**src/rtl/bcd_display_scan.sv**
```systemverilog
// bcd_display_scan: scans a frame-coherent BCD time snapshot onto a 4-digit common-anode 7-segment display.
// Optional macro DIM_PWM_EN adds a 3-bit dim input that PWM-gates the active anode and the colon.
module bcd_display_scan #(
  parameter int REFRESH_DIV  = 250,
  parameter int GUARD_CYC    = 4,
  parameter int BLINK_FRAMES = 500,
  parameter bit BLANK_LZ     = 1'b1
) (
  input  logic       clk,
  input  logic       rst_n,
  input  logic [3:0] hour1,
  input  logic [3:0] hour2,
  input  logic [3:0] min1,
  input  logic [3:0] min2,
`ifdef DIM_PWM_EN
  input  logic [2:0] dim,
`endif
  output logic [3:0] an,
  output logic [6:0] seg,
  output logic       dp,
  output logic       frame_tick,
  output logic       bcd_err
);
  localparam int CW = $clog2(REFRESH_DIV + 1);
  localparam int FW = $clog2(BLINK_FRAMES + 1);
  localparam logic [CW-1:0] CNT_MAX = CW'(REFRESH_DIV - 1);
  localparam logic [CW-1:0] GUARD   = CW'(GUARD_CYC);
  localparam logic [FW-1:0] FR_MAX  = FW'(BLINK_FRAMES - 1);

  typedef enum logic {S_IDLE, S_SCAN} state_t;

  state_t        r_state;
  logic [1:0]    r_idx;
  logic [CW-1:0] r_cnt;
  logic [FW-1:0] r_frame;
  logic          r_colon;
  logic [15:0]   r_snap;

  logic          w_idle, w_term, w_wrap, w_blink, w_cap, w_blank, w_live, w_pwm;
  logic [1:0]    w_idx_n;
  logic [CW-1:0] w_cnt_n;
  logic [FW-1:0] w_frame_n;
  logic          w_colon_n;
  logic [15:0]   w_snap_n;
  logic [3:0]    w_digit;
  logic [3:0]    w_an_n;
  logic          w_dp_n;
  logic          w_err_n;

  function automatic logic [6:0] seg_decode(input logic [3:0] d);
    case (d)
      4'd0:    seg_decode = 7'h40;
      4'd1:    seg_decode = 7'h79;
      4'd2:    seg_decode = 7'h24;
      4'd3:    seg_decode = 7'h30;
      4'd4:    seg_decode = 7'h19;
      4'd5:    seg_decode = 7'h12;
      4'd6:    seg_decode = 7'h02;
      4'd7:    seg_decode = 7'h78;
      4'd8:    seg_decode = 7'h00;
      4'd9:    seg_decode = 7'h10;
      default: seg_decode = 7'h3F;
    endcase
  endfunction

`ifdef DIM_PWM_EN
  logic [2:0] r_pwm;
  logic [2:0] w_pwm_n;
  assign w_pwm_n = r_pwm + 3'd1;
  assign w_pwm   = w_pwm_n <= dim;
  // free-running brightness phase; compared against its next value so the registered anode lines up with it
  always_ff @(posedge clk or negedge rst_n)
    if (!rst_n) r_pwm <= '0;
    else        r_pwm <= w_pwm_n;
`else
  assign w_pwm = 1'b1;
`endif

  // next scan position, snapshot and colon state; outputs are decoded from these so they align with the registered state
  always_comb begin
    w_idle    = r_state == S_IDLE;
    w_term    = r_cnt == CNT_MAX;
    w_wrap    = !w_idle && w_term && r_idx == 2'd0;
    w_blink   = w_wrap && r_frame == FR_MAX;
    w_cap     = w_idle || w_wrap;
    w_cnt_n   = (w_idle || w_term) ? '0 : r_cnt + 1'b1;
    w_idx_n   = w_idle ? 2'd3 : (w_term ? r_idx - 2'd1 : r_idx);
    w_snap_n  = w_cap ? {hour1, hour2, min1, min2} : r_snap;
    w_frame_n = w_blink ? '0 : (w_wrap ? r_frame + 1'b1 : r_frame);
    w_colon_n = w_blink ? ~r_colon : r_colon;
    w_digit   = w_snap_n[{w_idx_n, 2'b00} +: 4];
    w_blank   = BLANK_LZ && w_idx_n == 2'd3 && w_digit == 4'd0;
    w_live    = w_cnt_n >= GUARD && w_pwm;
    w_an_n    = (w_live && !w_blank) ? ~(4'b0001 << w_idx_n) : 4'hF;
    w_dp_n    = !(w_live && w_idx_n == 2'd2 && w_colon_n);
    w_err_n   = w_snap_n[15:12] > 4'd9 || w_snap_n[11:8] > 4'd9 || w_snap_n[7:4] > 4'd9 || w_snap_n[3:0] > 4'd9;
  end

  // scan FSM with registered display outputs; reset blanks the display immediately
  always_ff @(posedge clk or negedge rst_n) begin
    if (!rst_n) begin
      r_state    <= S_IDLE;
      r_idx      <= 2'd3;
      r_cnt      <= '0;
      r_frame    <= '0;
      r_colon    <= 1'b1;
      r_snap     <= '0;
      an         <= 4'hF;
      seg        <= 7'h7F;
      dp         <= 1'b1;
      frame_tick <= 1'b0;
      bcd_err    <= 1'b0;
    end else begin
      r_state    <= S_SCAN;
      r_idx      <= w_idx_n;
      r_cnt      <= w_cnt_n;
      r_frame    <= w_frame_n;
      r_colon    <= w_colon_n;
      r_snap     <= w_snap_n;
      an         <= w_an_n;
      seg        <= seg_decode(w_digit);
      dp         <= w_dp_n;
      frame_tick <= w_cap;
      bcd_err    <= w_err_n;
    end
  end
endmodule

```
**config.mk**
```make
export PLATFORM = ihp-sg13g2
export DESIGN_NAME = bcd_display_scan
export DESIGN_NICKNAME = d
export VERILOG_FILES = /design/src/rtl/bcd_display_scan.sv
export SDC_FILE = /design/constraint.sdc
export NUM_CORES = 1
export LEC_CHECK = 0
export BUFFER_PORTS_ARGS = -buffer_cell sg13g2_buf_2
export CAP_MARGIN = 10
export CELL_PAD_IN_SITES_DETAIL_PLACEMENT = 1
export CELL_PAD_IN_SITES_GLOBAL_PLACEMENT = 2
export CORE_ASPECT_RATIO = 2
export CORE_MARGIN = 22
export CORE_UTILIZATION = 43
export DETAILED_ROUTE_END_ITERATION = 10
export GPL_TIMING_DRIVEN = 1
export HOLD_SLACK_MARGIN = 0.15
export PLACE_DENSITY_LB_ADDON = 0.1
export SLEW_MARGIN = 25
export SYNTH_ARGS = -nofsm -noshare
export SYNTH_HDL_FRONTEND = slang
export SYNTH_SLANG_ARGS = --single-unit
```
**constraint.sdc**
```tcl
create_clock -name clk -period 3.7 [get_ports clk]
set_input_delay 0 -clock clk [delete_from_list [all_inputs] [get_ports clk]]
set_output_delay 0 -clock clk [all_outputs]
set_load 0.02 [all_outputs]
```
# Word level (Yosys, flattened, before mapping)
# Memory sizes are Yosys's and may differ from the RTL's. A register that Yosys moved wholly into a read port is not among the register bits.
# Index checks and enable logic that the tools add are counted.
# Widths: inputs -> output; s select.
totals:
  ff_bits: 44
  latchBits: 0
  ram_bits: 0
  romBits: 112
  in_bits: 18
  output_inout_bits: 14
  word_cells: 54
  mem_count: 1
op_classes:
  n_addsub: 3
  mul: 0
  n_div: 0
  magnitude_cmp: 5
  n_eq_ne: 4
  shifts: 2
  n_mux: 8
  bitwise: 3
  reduce_logical: 18
memory_table:
  columns: ["name", "depth", "word_bits", "rd", "rd_clocked_by_memory_dff", "wr", "line", "text"]
  rows:
  - ["(name not given)", 16, 7, 1, 1, 0, "51", "case (d)"]
ops:
  columns: ["op", "n"]
  rows:
  - ["$mux 9", 2]
  - ["$gt 4x4->1 const B", 4]
  - ["$mux 16", 1]
  - ["$shiftx 16x5->4", 1]
  - ["$add 9x1->9 const B", 1]
  - ["$eq 9x9->1 const B", 1]
  - ["$add 8x1->8 const B", 1]
  - ["$eq 8x8->1 const B", 1]
  - ["$ge 8x3->1 const B", 1]
  - ["$mux 8", 1]
  - ["$logic_and 1x1->1", 7]
  - ["$logic_or 1x1->1", 5]
  - ["$eq 2x2->1 const B", 2]
  - ["$logic_not 4->1", 1]
  - ["$mux 2", 2]
  - ["$mux 4", 1]
  - ["$not 4->4", 1]
  - ["$shl 1x2->4 const A", 1]
  - ["$logic_not 1->1", 3]
  - ["$logic_not 2->1", 1]
  - ["$not 1->1", 2]
  - ["$reduce_bool 2->1", 1]
  - ["$sub 2x1->2 const B", 1]
  - ["$mux 1", 1]

# Logic depth before layout (Yosys ltp)
# Gate-level depths: netlist of run 1.
depth:
  depth_word: 11
  ltp_mapped: 8
  mapped_depth_nobuf: 6

# Least setup slack after synthesis of run 1
# No wires, ideal clock.
synth_path:
  path_kind: "flip-flop to flip-flop"
  startpoint: "register r_cnt[5]"
  endpoint: "register r_snap[9]"
  setup_time_ns: 0.122
  arrival_ns: 1.297
  t_required_ns: 3.578
  setup_slack_ns: 2.281
  stages_incl_launch_ff: 7
  cell_sequence: "dfrbpq_1 -> nand3_1 -> nor4_2 -> nand2b_2 -> buf_4 -> buf_4 -> mux2_1"
synth_between:
  elab_chain_len: 5
synth_rtl:
  columns: ["item", "line", "text"]
  rows:
  - ["start, declared", "34", "logic [CW-1:0] r_cnt;"]
  - ["start signal, assigned", "116", "r_cnt <= w_cnt_n;"]
  - ["$eq 8x8->1", "82", "w_term = r_cnt == CNT_MAX;"]
  - ["$logic_and 1x1->1 (2 in a row)", "83", "w_wrap = !w_idle && w_term && r_idx == 2'd0;"]
  - ["$logic_or 1x1->1", "85", "w_cap = w_idle || w_wrap;"]
  - ["via w_cap", "39", "logic w_idle, w_term, w_wrap, w_blink, w_cap, w_blank, w_live, w_pwm;"]
  - ["$mux 16", "88", "w_snap_n = w_cap ? {hour1, hour2, min1, min2} : r_snap;"]
  - ["via w_snap_n[9]", "44", "logic [15:0] w_snap_n;"]
  - ["end signal, assigned", "119", "r_snap <= w_snap_n;"]
  - ["end, declared", "37", "logic [15:0] r_snap;"]
# The timed path passes the listed nets, and every way through them passes these cells.
# A chain may end at the register's enable or synchronous reset.

# Worst setup path after layout of run 1
layout_path:
  startpoint: "register r_cnt[5]"
  endpoint: "register bcd_err"
layout_between:
  word_cells_on_any_way: 12
layout_rtl:
  columns: ["item", "line", "text"]
  rows:
  - ["$eq 8x8->1", "82", null]
  - ["$logic_and 1x1->1 (2 in a row)", "83", null]
  - ["$logic_or 1x1->1", "85", null]
  - ["$mux 16", "88", null]
  - ["via w_snap_n[3]", "44", null]
  - ["$gt 4x4->1", "96", "w_err_n = w_snap_n[15:12] > 4'd9 || w_snap_n[11:8] > 4'd9 || w_snap_n[7:4] > 4'd9 || w_snap_n[3:0] > 4'd9;"]
  - ["$logic_or 1x1->1", "96", null]
  - ["via w_err_n", "48", "logic w_err_n;"]
  - ["end signal, assigned", "124", "bcd_err <= w_err_n;"]
  - ["end, declared", "22", "output logic bcd_err"]
# The timed path passes the listed nets, and every way through them passes these cells.

==> impl_metrics.toml, run 1 <==
[outcome]
status = "finished, final reports clean"

[critical_path]
crit_slowest_cell = "dfrbpq_1"
cp-end-kind = "flop"
path_class = "flop to flop"
crit_chain = "nand3_1 -> nor4_2 -> nand2b_2 -> buf_1 -> buf_1 -> buf_1 -> mux2_1 -> nand3_1 -> nand4_1"
cp-start-kind = "flop"
cpMostUsedCell = "buf_1"
critPathRequiredTime_ns = 3.75
cp_max_fo = 8
slowest_delay_ns = 0.23
cp_num_buf_inv = 3
worst-endpoint-arrival_ns = 1.87
crit_family = "simple AND/OR/NAND/NOR gates"

[cts]
cts_sinks = 51
cts_made_buffers = 9
cts_buffer_depth = 2
cts_tree = "built"
root_buffer = "buf_8"
htreeDepth = 3
clk_pin_slew_ns = 0.03
cts_setup_buffers = 0
clk_latency_ns = 0.18

[logic_synthesis]
ys_ff_latch = 51
synth.avg_cell_area_um2 = 17.9
synth-main-ff-cell = "dfrbpq_1"
yosysSeqAreaShare_pct = 52.7
ys_types = 31
synthCells = 265
synth_nets = 283
synth_area_um2 = 4740
ys_warn_count = 1

[grt]
grt_overflow = 0
antenna_found_initial = 0
grt_pass1_vias = 2124
grt_max_degree = 9
grt_usage_pct = 5.93
grt_pass1_wl_mm = 14.4

[floorplan]
tap-cell-count = 0
die_w_um = 118
die_h_um = 192
start_util_pct = 43.5
die_area_um2 = 22800
ios = 32
rows = 39
core_area_um2 = 10900

[cells_and_area]
drive_gt1_share_pct = 13.1
fillers = 716
nNetsFinal = 350
layout_commonest_cell = "dfrbpq_1"
area_growth_pct = 17.6
final_cell_mix = "dfrbpq_1, buf_2, inv_1, mux2_1, o21ai_1"
n_antenna_cell = 0

[placed_design]
gp_congestion = 0.538
portBuffers = 31
post-place-ws_ns = 1.87
hpwl_mm = 7.10

[sta]
max_slew.worst_pin.slew_ns = 0.328
hold_viol_final = 0
timing.fmax_ghz = 0.550
drv_fanout = 0
slew_violations = 0
clock-skew-final_ns = 0.00593
slew_headroom_pct = 86.9
hold-worst-slack_ns = 0.277
rsz0062_at_grt = "false"
setup_tns_ns = 0
setup_ws_ns = 1.88
setup_viol = 0
fin_crit_sh_pct = 49.1
fin_crit_ns = 1.82

[detailed_routing]
wire_per_inst_um = 26.7
viasPerCell = 6.10
antenna_left = 0
drt_wl_total_mm = 8.95
dr.pass1.iters = 4
drc = 0
vias = 2044
detail_route.iter0.violations = 138

[power]
leakagePower_nw = 338
p_per_area_nw_per_um2 = 217
ir_drop_v = 0.00169

[min_path]
hold_class = "flop to flop"

[run]
maxCapViolCount = 0
area by class of cell:
type                            count  area (µm²)  share of cell area (%)
Timing Repair Buffer               67         697                    12.5
Clock buffer                        9         212                    3.81
Sequential cell                    51        2500                    44.8
Multi-Input combinational cell    182        2020                    36.3
Tie cell                            1        7.26                   0.130
Clock inverter                      5        27.2                   0.488
Inverter                           20         109                    1.95
synthesized netlist by cell type (2+ instances only):
cell / number / area share, %
xor2_1: 7 / 2.1
and3_1: 5 / 1.3
nor2b_1: 10 / 1.9
mux2_1: 24 / 9.2
o21ai_1: 21 / 4.0
and2_1: 8 / 1.5
nor4_1: 6 / 1.4
a21o_1: 2 / 0.54
nand2_1: 19 / 2.9
or3_1: 2 / 0.54
a21oi_1: 6 / 1.1
dfrbpq_1: 51 / 53
inv_1: 20 / 2.3
nand4_1: 10 / 2.3
nor4_2: 2 / 0.92
xnor2_1: 9 / 2.8
nor3_1: 4 / 0.77
buf_4: 3 / 0.92
nand3_1: 8 / 1.5
buf_1: 7 / 1.1
nor2_1: 20 / 3.1
nand2b_1: 3 / 0.57
a221oi_1: 2 / 0.61
nand3b_1: 2 / 0.54
a22oi_1: 8 / 1.8
layer usage:
layer	wire, µm	track usage [%]	up-vias
Metal1	-	-	1094
Metal2	5690	18.4	934
Metal3	3110	6.89	16
Metal4	149	0	0
Metal5	0	0	-
logic make-up (layout without fill, tap and decap cells):
logic type             Yosys count  count (layout)  share of synthesized area, %
other                            1               1                         0.153
AND/OR/NAND/NOR                103             103                          20.4
multiplexers                    24              24                          9.19
AO/OA/AOI/OAI                   39              39                          8.15
buffers and inverters           31             101                          4.48
flip-flops                      51              51                          52.7
XOR/XNOR                        16              16                          4.90
worst register-to-register path, stage delays in order, from the launching register on:
cell and delay, ns:
dfrbpq_1 0.23, nand3_1 0.18, nor4_2 0.23, nand2b_2 0.17, buf_1 0.16, buf_1 0.17
buf_1 0.23, mux2_1 0.21, nand3_1 0.04, nand4_1 0.08
power breakdown:
group	internal, mW	switching, mW
registers	0.777	0.0126
logic	0.0504	0.0526
clock network	0.183	0.136
total	1.01	0.202
path summary, 6_finish.rpt:
path                       slack, ns                     end  cells past startpoint              startpoint
setup / recovery                1.88       bcd_err$_DFF_PN0_                      9      r_cnt[5]$_DFF_PN0_
hold / removal                  0.28  r_frame[1]$_DFFE_PN0P_                      1  r_frame[1]$_DFFE_PN0P_
setup reg to reg                1.88       bcd_err$_DFF_PN0_                      9      r_cnt[5]$_DFF_PN0_
max in group asynchronous       2.76            dp$_DFF_PN1_                      4                   rst_n
hold reg to reg                 0.28  r_frame[1]$_DFFE_PN0P_                      1  r_frame[1]$_DFFE_PN0P_
min in group asynchronous       0.42      r_idx[1]$_DFF_PN1_                      2                   rst_n
state kept, by name (all words and copies together), names as in the netlist:
signal,cells
r_idx,2
dp,1
bcd_err,1
an,4
r_snap,16
frame_tick,1
r_state,1
r_cnt,8
r_frame,9
r_colon,1
seg,7
per-stage QoR:
step	area, µm²	power [mW]	util, %	cells
6_report	5570	1.21	51.1	335
5_1_grt	5570	1.25	51.1	335
4_1_cts	5570	1.22	51.1	335
3_5_place_dp	5060	0.890	46.4	304
3_3_place_gp	5060	0.889	46.4	304
2_1_floorplan	4740	0.849	-	265
what timing repair did:
| item | 4_1_cts | 5_1_grt |
|---|---|---|
| hold buffers | 17 | 0 |
| resized for setup | 0 | 0 |
| hold endpoints to repair | 20 | 0 |
Note: power is estimated with default switching activity, not from simulation.
==> run 2: changes to the inputs <==
CORE_UTILIZATION = 36   (was 43)
clock period = 1.67 ns   (was 3.7 ns; I/O delays follow)
==> run 2 against run 1 <==
Effect of this change: worst setup slack lost 1.7 ns; die area grew 13%; worst hold slack lost 0.10 ns; flip-flop and latch count stayed put; non-clock buffer count up 20; via count increased by 4.0%; total power grew 120%; clock power grew 120%; design area is 2.7% higher; critical path type unchanged.
==> impl_metrics.toml, run 2 (synthesis results as in run 1) <==
[placed_design]
dp_cells = 322
portBuffers = 31
post-place-ws_ns = 0.103
gp_congestion = 0.504
hpwl_mm = 7.60

[cts]
cts_sinks = 51
cts_buffer_depth = 2
cts_tree = "built"
clk_latency_ns = 0.18
clk_pin_slew_ns = 0.03
root_buffer = "buf_8"
htreeDepth = 3
cts_made_buffers = 9
cts_resized = 0

[critical_path]
cp-end-kind = "flop"
slowest_delay_ns = 0.24
cp-start-kind = "flop"
critPathRequiredTime_ns = 1.71
crit_family = "simple AND/OR/NAND/NOR gates"
cp_num_buf_inv = 3
crit_chain = "nand2b_1 -> nor4_2 -> buf_2 -> buf_1 -> o21ai_1 -> buf_1 -> and4_1 -> o21ai_1 -> a221oi_1"
crit_slowest_cell = "dfrbpq_1"
cp_max_fo = 5
worst-endpoint-arrival_ns = 1.56
path_class = "flop to flop"

[cells_and_area]
n_antenna_cell = 0
instances_no_fill = 355
nNetsFinal = 370
layout_commonest_cell = "dfrbpq_1"
drive_gt1_share_pct = 14.1
largest_register = "r_snap"
final_cell_mix = "dfrbpq_1, buf_2, buf_1, inv_1, mux2_1"
layout_top_registers = "r_snap: 16 flops, r_frame: 9 flops, r_cnt: 8 flops"
area_growth_pct = 20.8
largest_register_ffs = 16
fillers = 888

[grt]
grt_usage_pct = 5.35
grt_max_degree = 9
grt_pass1_vias = 2152
antenna_found_initial = 0
grt_pass1_wl_mm = 14.8
grt_overflow = 0

[sta]
rsz0062_at_grt = "false"
slew_violations = 0
hold_viol_final = 0
fin_crit_sh_pct = 91.0
fin_crit_ns = 1.52
timing.fmax_ghz = 0.658
setup_viol = 0
setup_ws_ns = 0.150
clock-skew-final_ns = 0.00423
max_slew.worst_pin.slew_ns = 0.272
setup_tns_ns = 0
slew_headroom_pct = 89.1
hold-worst-slack_ns = 0.174
drv_fanout = 0

[detailed_routing]
antenna_left = 0
drc = 0
detail_route.iter0.violations = 87
viasPerCell = 5.99
dr.pass1.iters = 4
wire_per_inst_um = 26.6
vias = 2126
drt_wl_total_mm = 9.46

[power]
p_per_area_nw_per_um2 = 471
p_clk_share_pct = 26.1
internal_power_mw = 2.24
pwr-share-seq_pct = 64.8
p_switching_mw = 0.453
ir_drop_v = 0.00274
swShare_pct = 16.8
leakagePower_nw = 440
power.share.combinational_pct = 9.0

[floorplan]
core_area_um2 = 12800
die_h_um = 206
start_util_pct = 37.0
rows = 42
die_area_um2 = 25800
ios = 32
tap-cell-count = 0
die_w_um = 125

[min_path]
hold_class = "input pin to flop"

[outcome]
status = "finished, final reports clean"

[run]
maxCapViolCount = 0
## run 2: path summary, 6_finish.rpt
check / startpoint / to / slack (ns) / cells past startpoint
max: r_cnt[2]$_DFF_PN0_ / seg[3]$_DFF_PN1_ / 0.15 / 9
min: hour1[3] / r_snap[15]$_DFF_PN0_ / 0.17 / 4
max reg2reg: r_cnt[2]$_DFF_PN0_ / seg[3]$_DFF_PN1_ / 0.15 / 9
min reg2reg: r_colon$_DFF_PN1_ / r_colon$_DFF_PN1_ / 0.28 / 1
max in group asynchronous: rst_n / r_frame[6]$_DFFE_PN0P_ / 0.68 / 4
min in group asynchronous: rst_n / r_snap[12]$_DFF_PN0_ / 0.43 / 2
## run 2: area by class of cell
| type | instances | area (µm²) | area share [%] |
|---|---|---|---|
| Multi-Input combinational cell | 182 | 2020 | 35.3 |
| Timing Repair Buffer | 87 | 849 | 14.8 |
| Sequential cell | 51 | 2500 | 43.6 |
| Clock inverter | 5 | 27.2 | 0.475 |
| Clock buffer | 9 | 212 | 3.71 |
| Tie cell | 1 | 7.26 | 0.127 |
| Inverter | 20 | 109 | 1.90 |
## run 2: layer usage
metal | track usage, % | share of wire [%] | vias to the layer above | wire length [µm]
Metal1 | - | - | 1137 | -
Metal2 | 16.0 | 64 | 975 | 6040
Metal3 | 6.57 | 35 | 14 | 3320
Metal4 | 0.129 | 1.1 | 0 | 102
Metal5 | 0 | 0 | - | 0
## run 2: stage by stage
step | util, % | total power, mW | cell area, µm²
2_1_floorplan | - | 1.88 | 4740
3_3_place_gp | 40.6 | 1.98 | 5190
3_5_place_dp | 40.6 | 1.99 | 5190
4_1_cts | 44.5 | 2.72 | 5700
5_1_grt | 44.7 | 2.79 | 5730
6_report | 44.7 | 2.70 | 5730
## run 2: power by group through the flow
| stage | Combinational, mW | Clock (mW) | Sequential, mW |
|---|---|---|---|
| after floorplan | 0.124 | 0 | 1.76 |
| final | 0.244 | 0.705 | 1.75 |
| after global placement | 0.218 | 0 | 1.76 |
| after CTS | 0.244 | 0.725 | 1.75 |
| after detailed placement | 0.221 | 0 | 1.76 |
| after global routing | 0.271 | 0.769 | 1.75 |
## run 2: what timing repair did
item                                    CTS  global route
endpoints found under the hold margin    21             0
setup buffers                             0             3
hold buffers                             16             0
endpoints found under the setup margin    0             9
## run 2: worst min-delay path, stage by stage
cell	delay [ns]
buf_2	0.06
o21ai_1	0.06
buf_1	0.12
o21ai_1	0.07
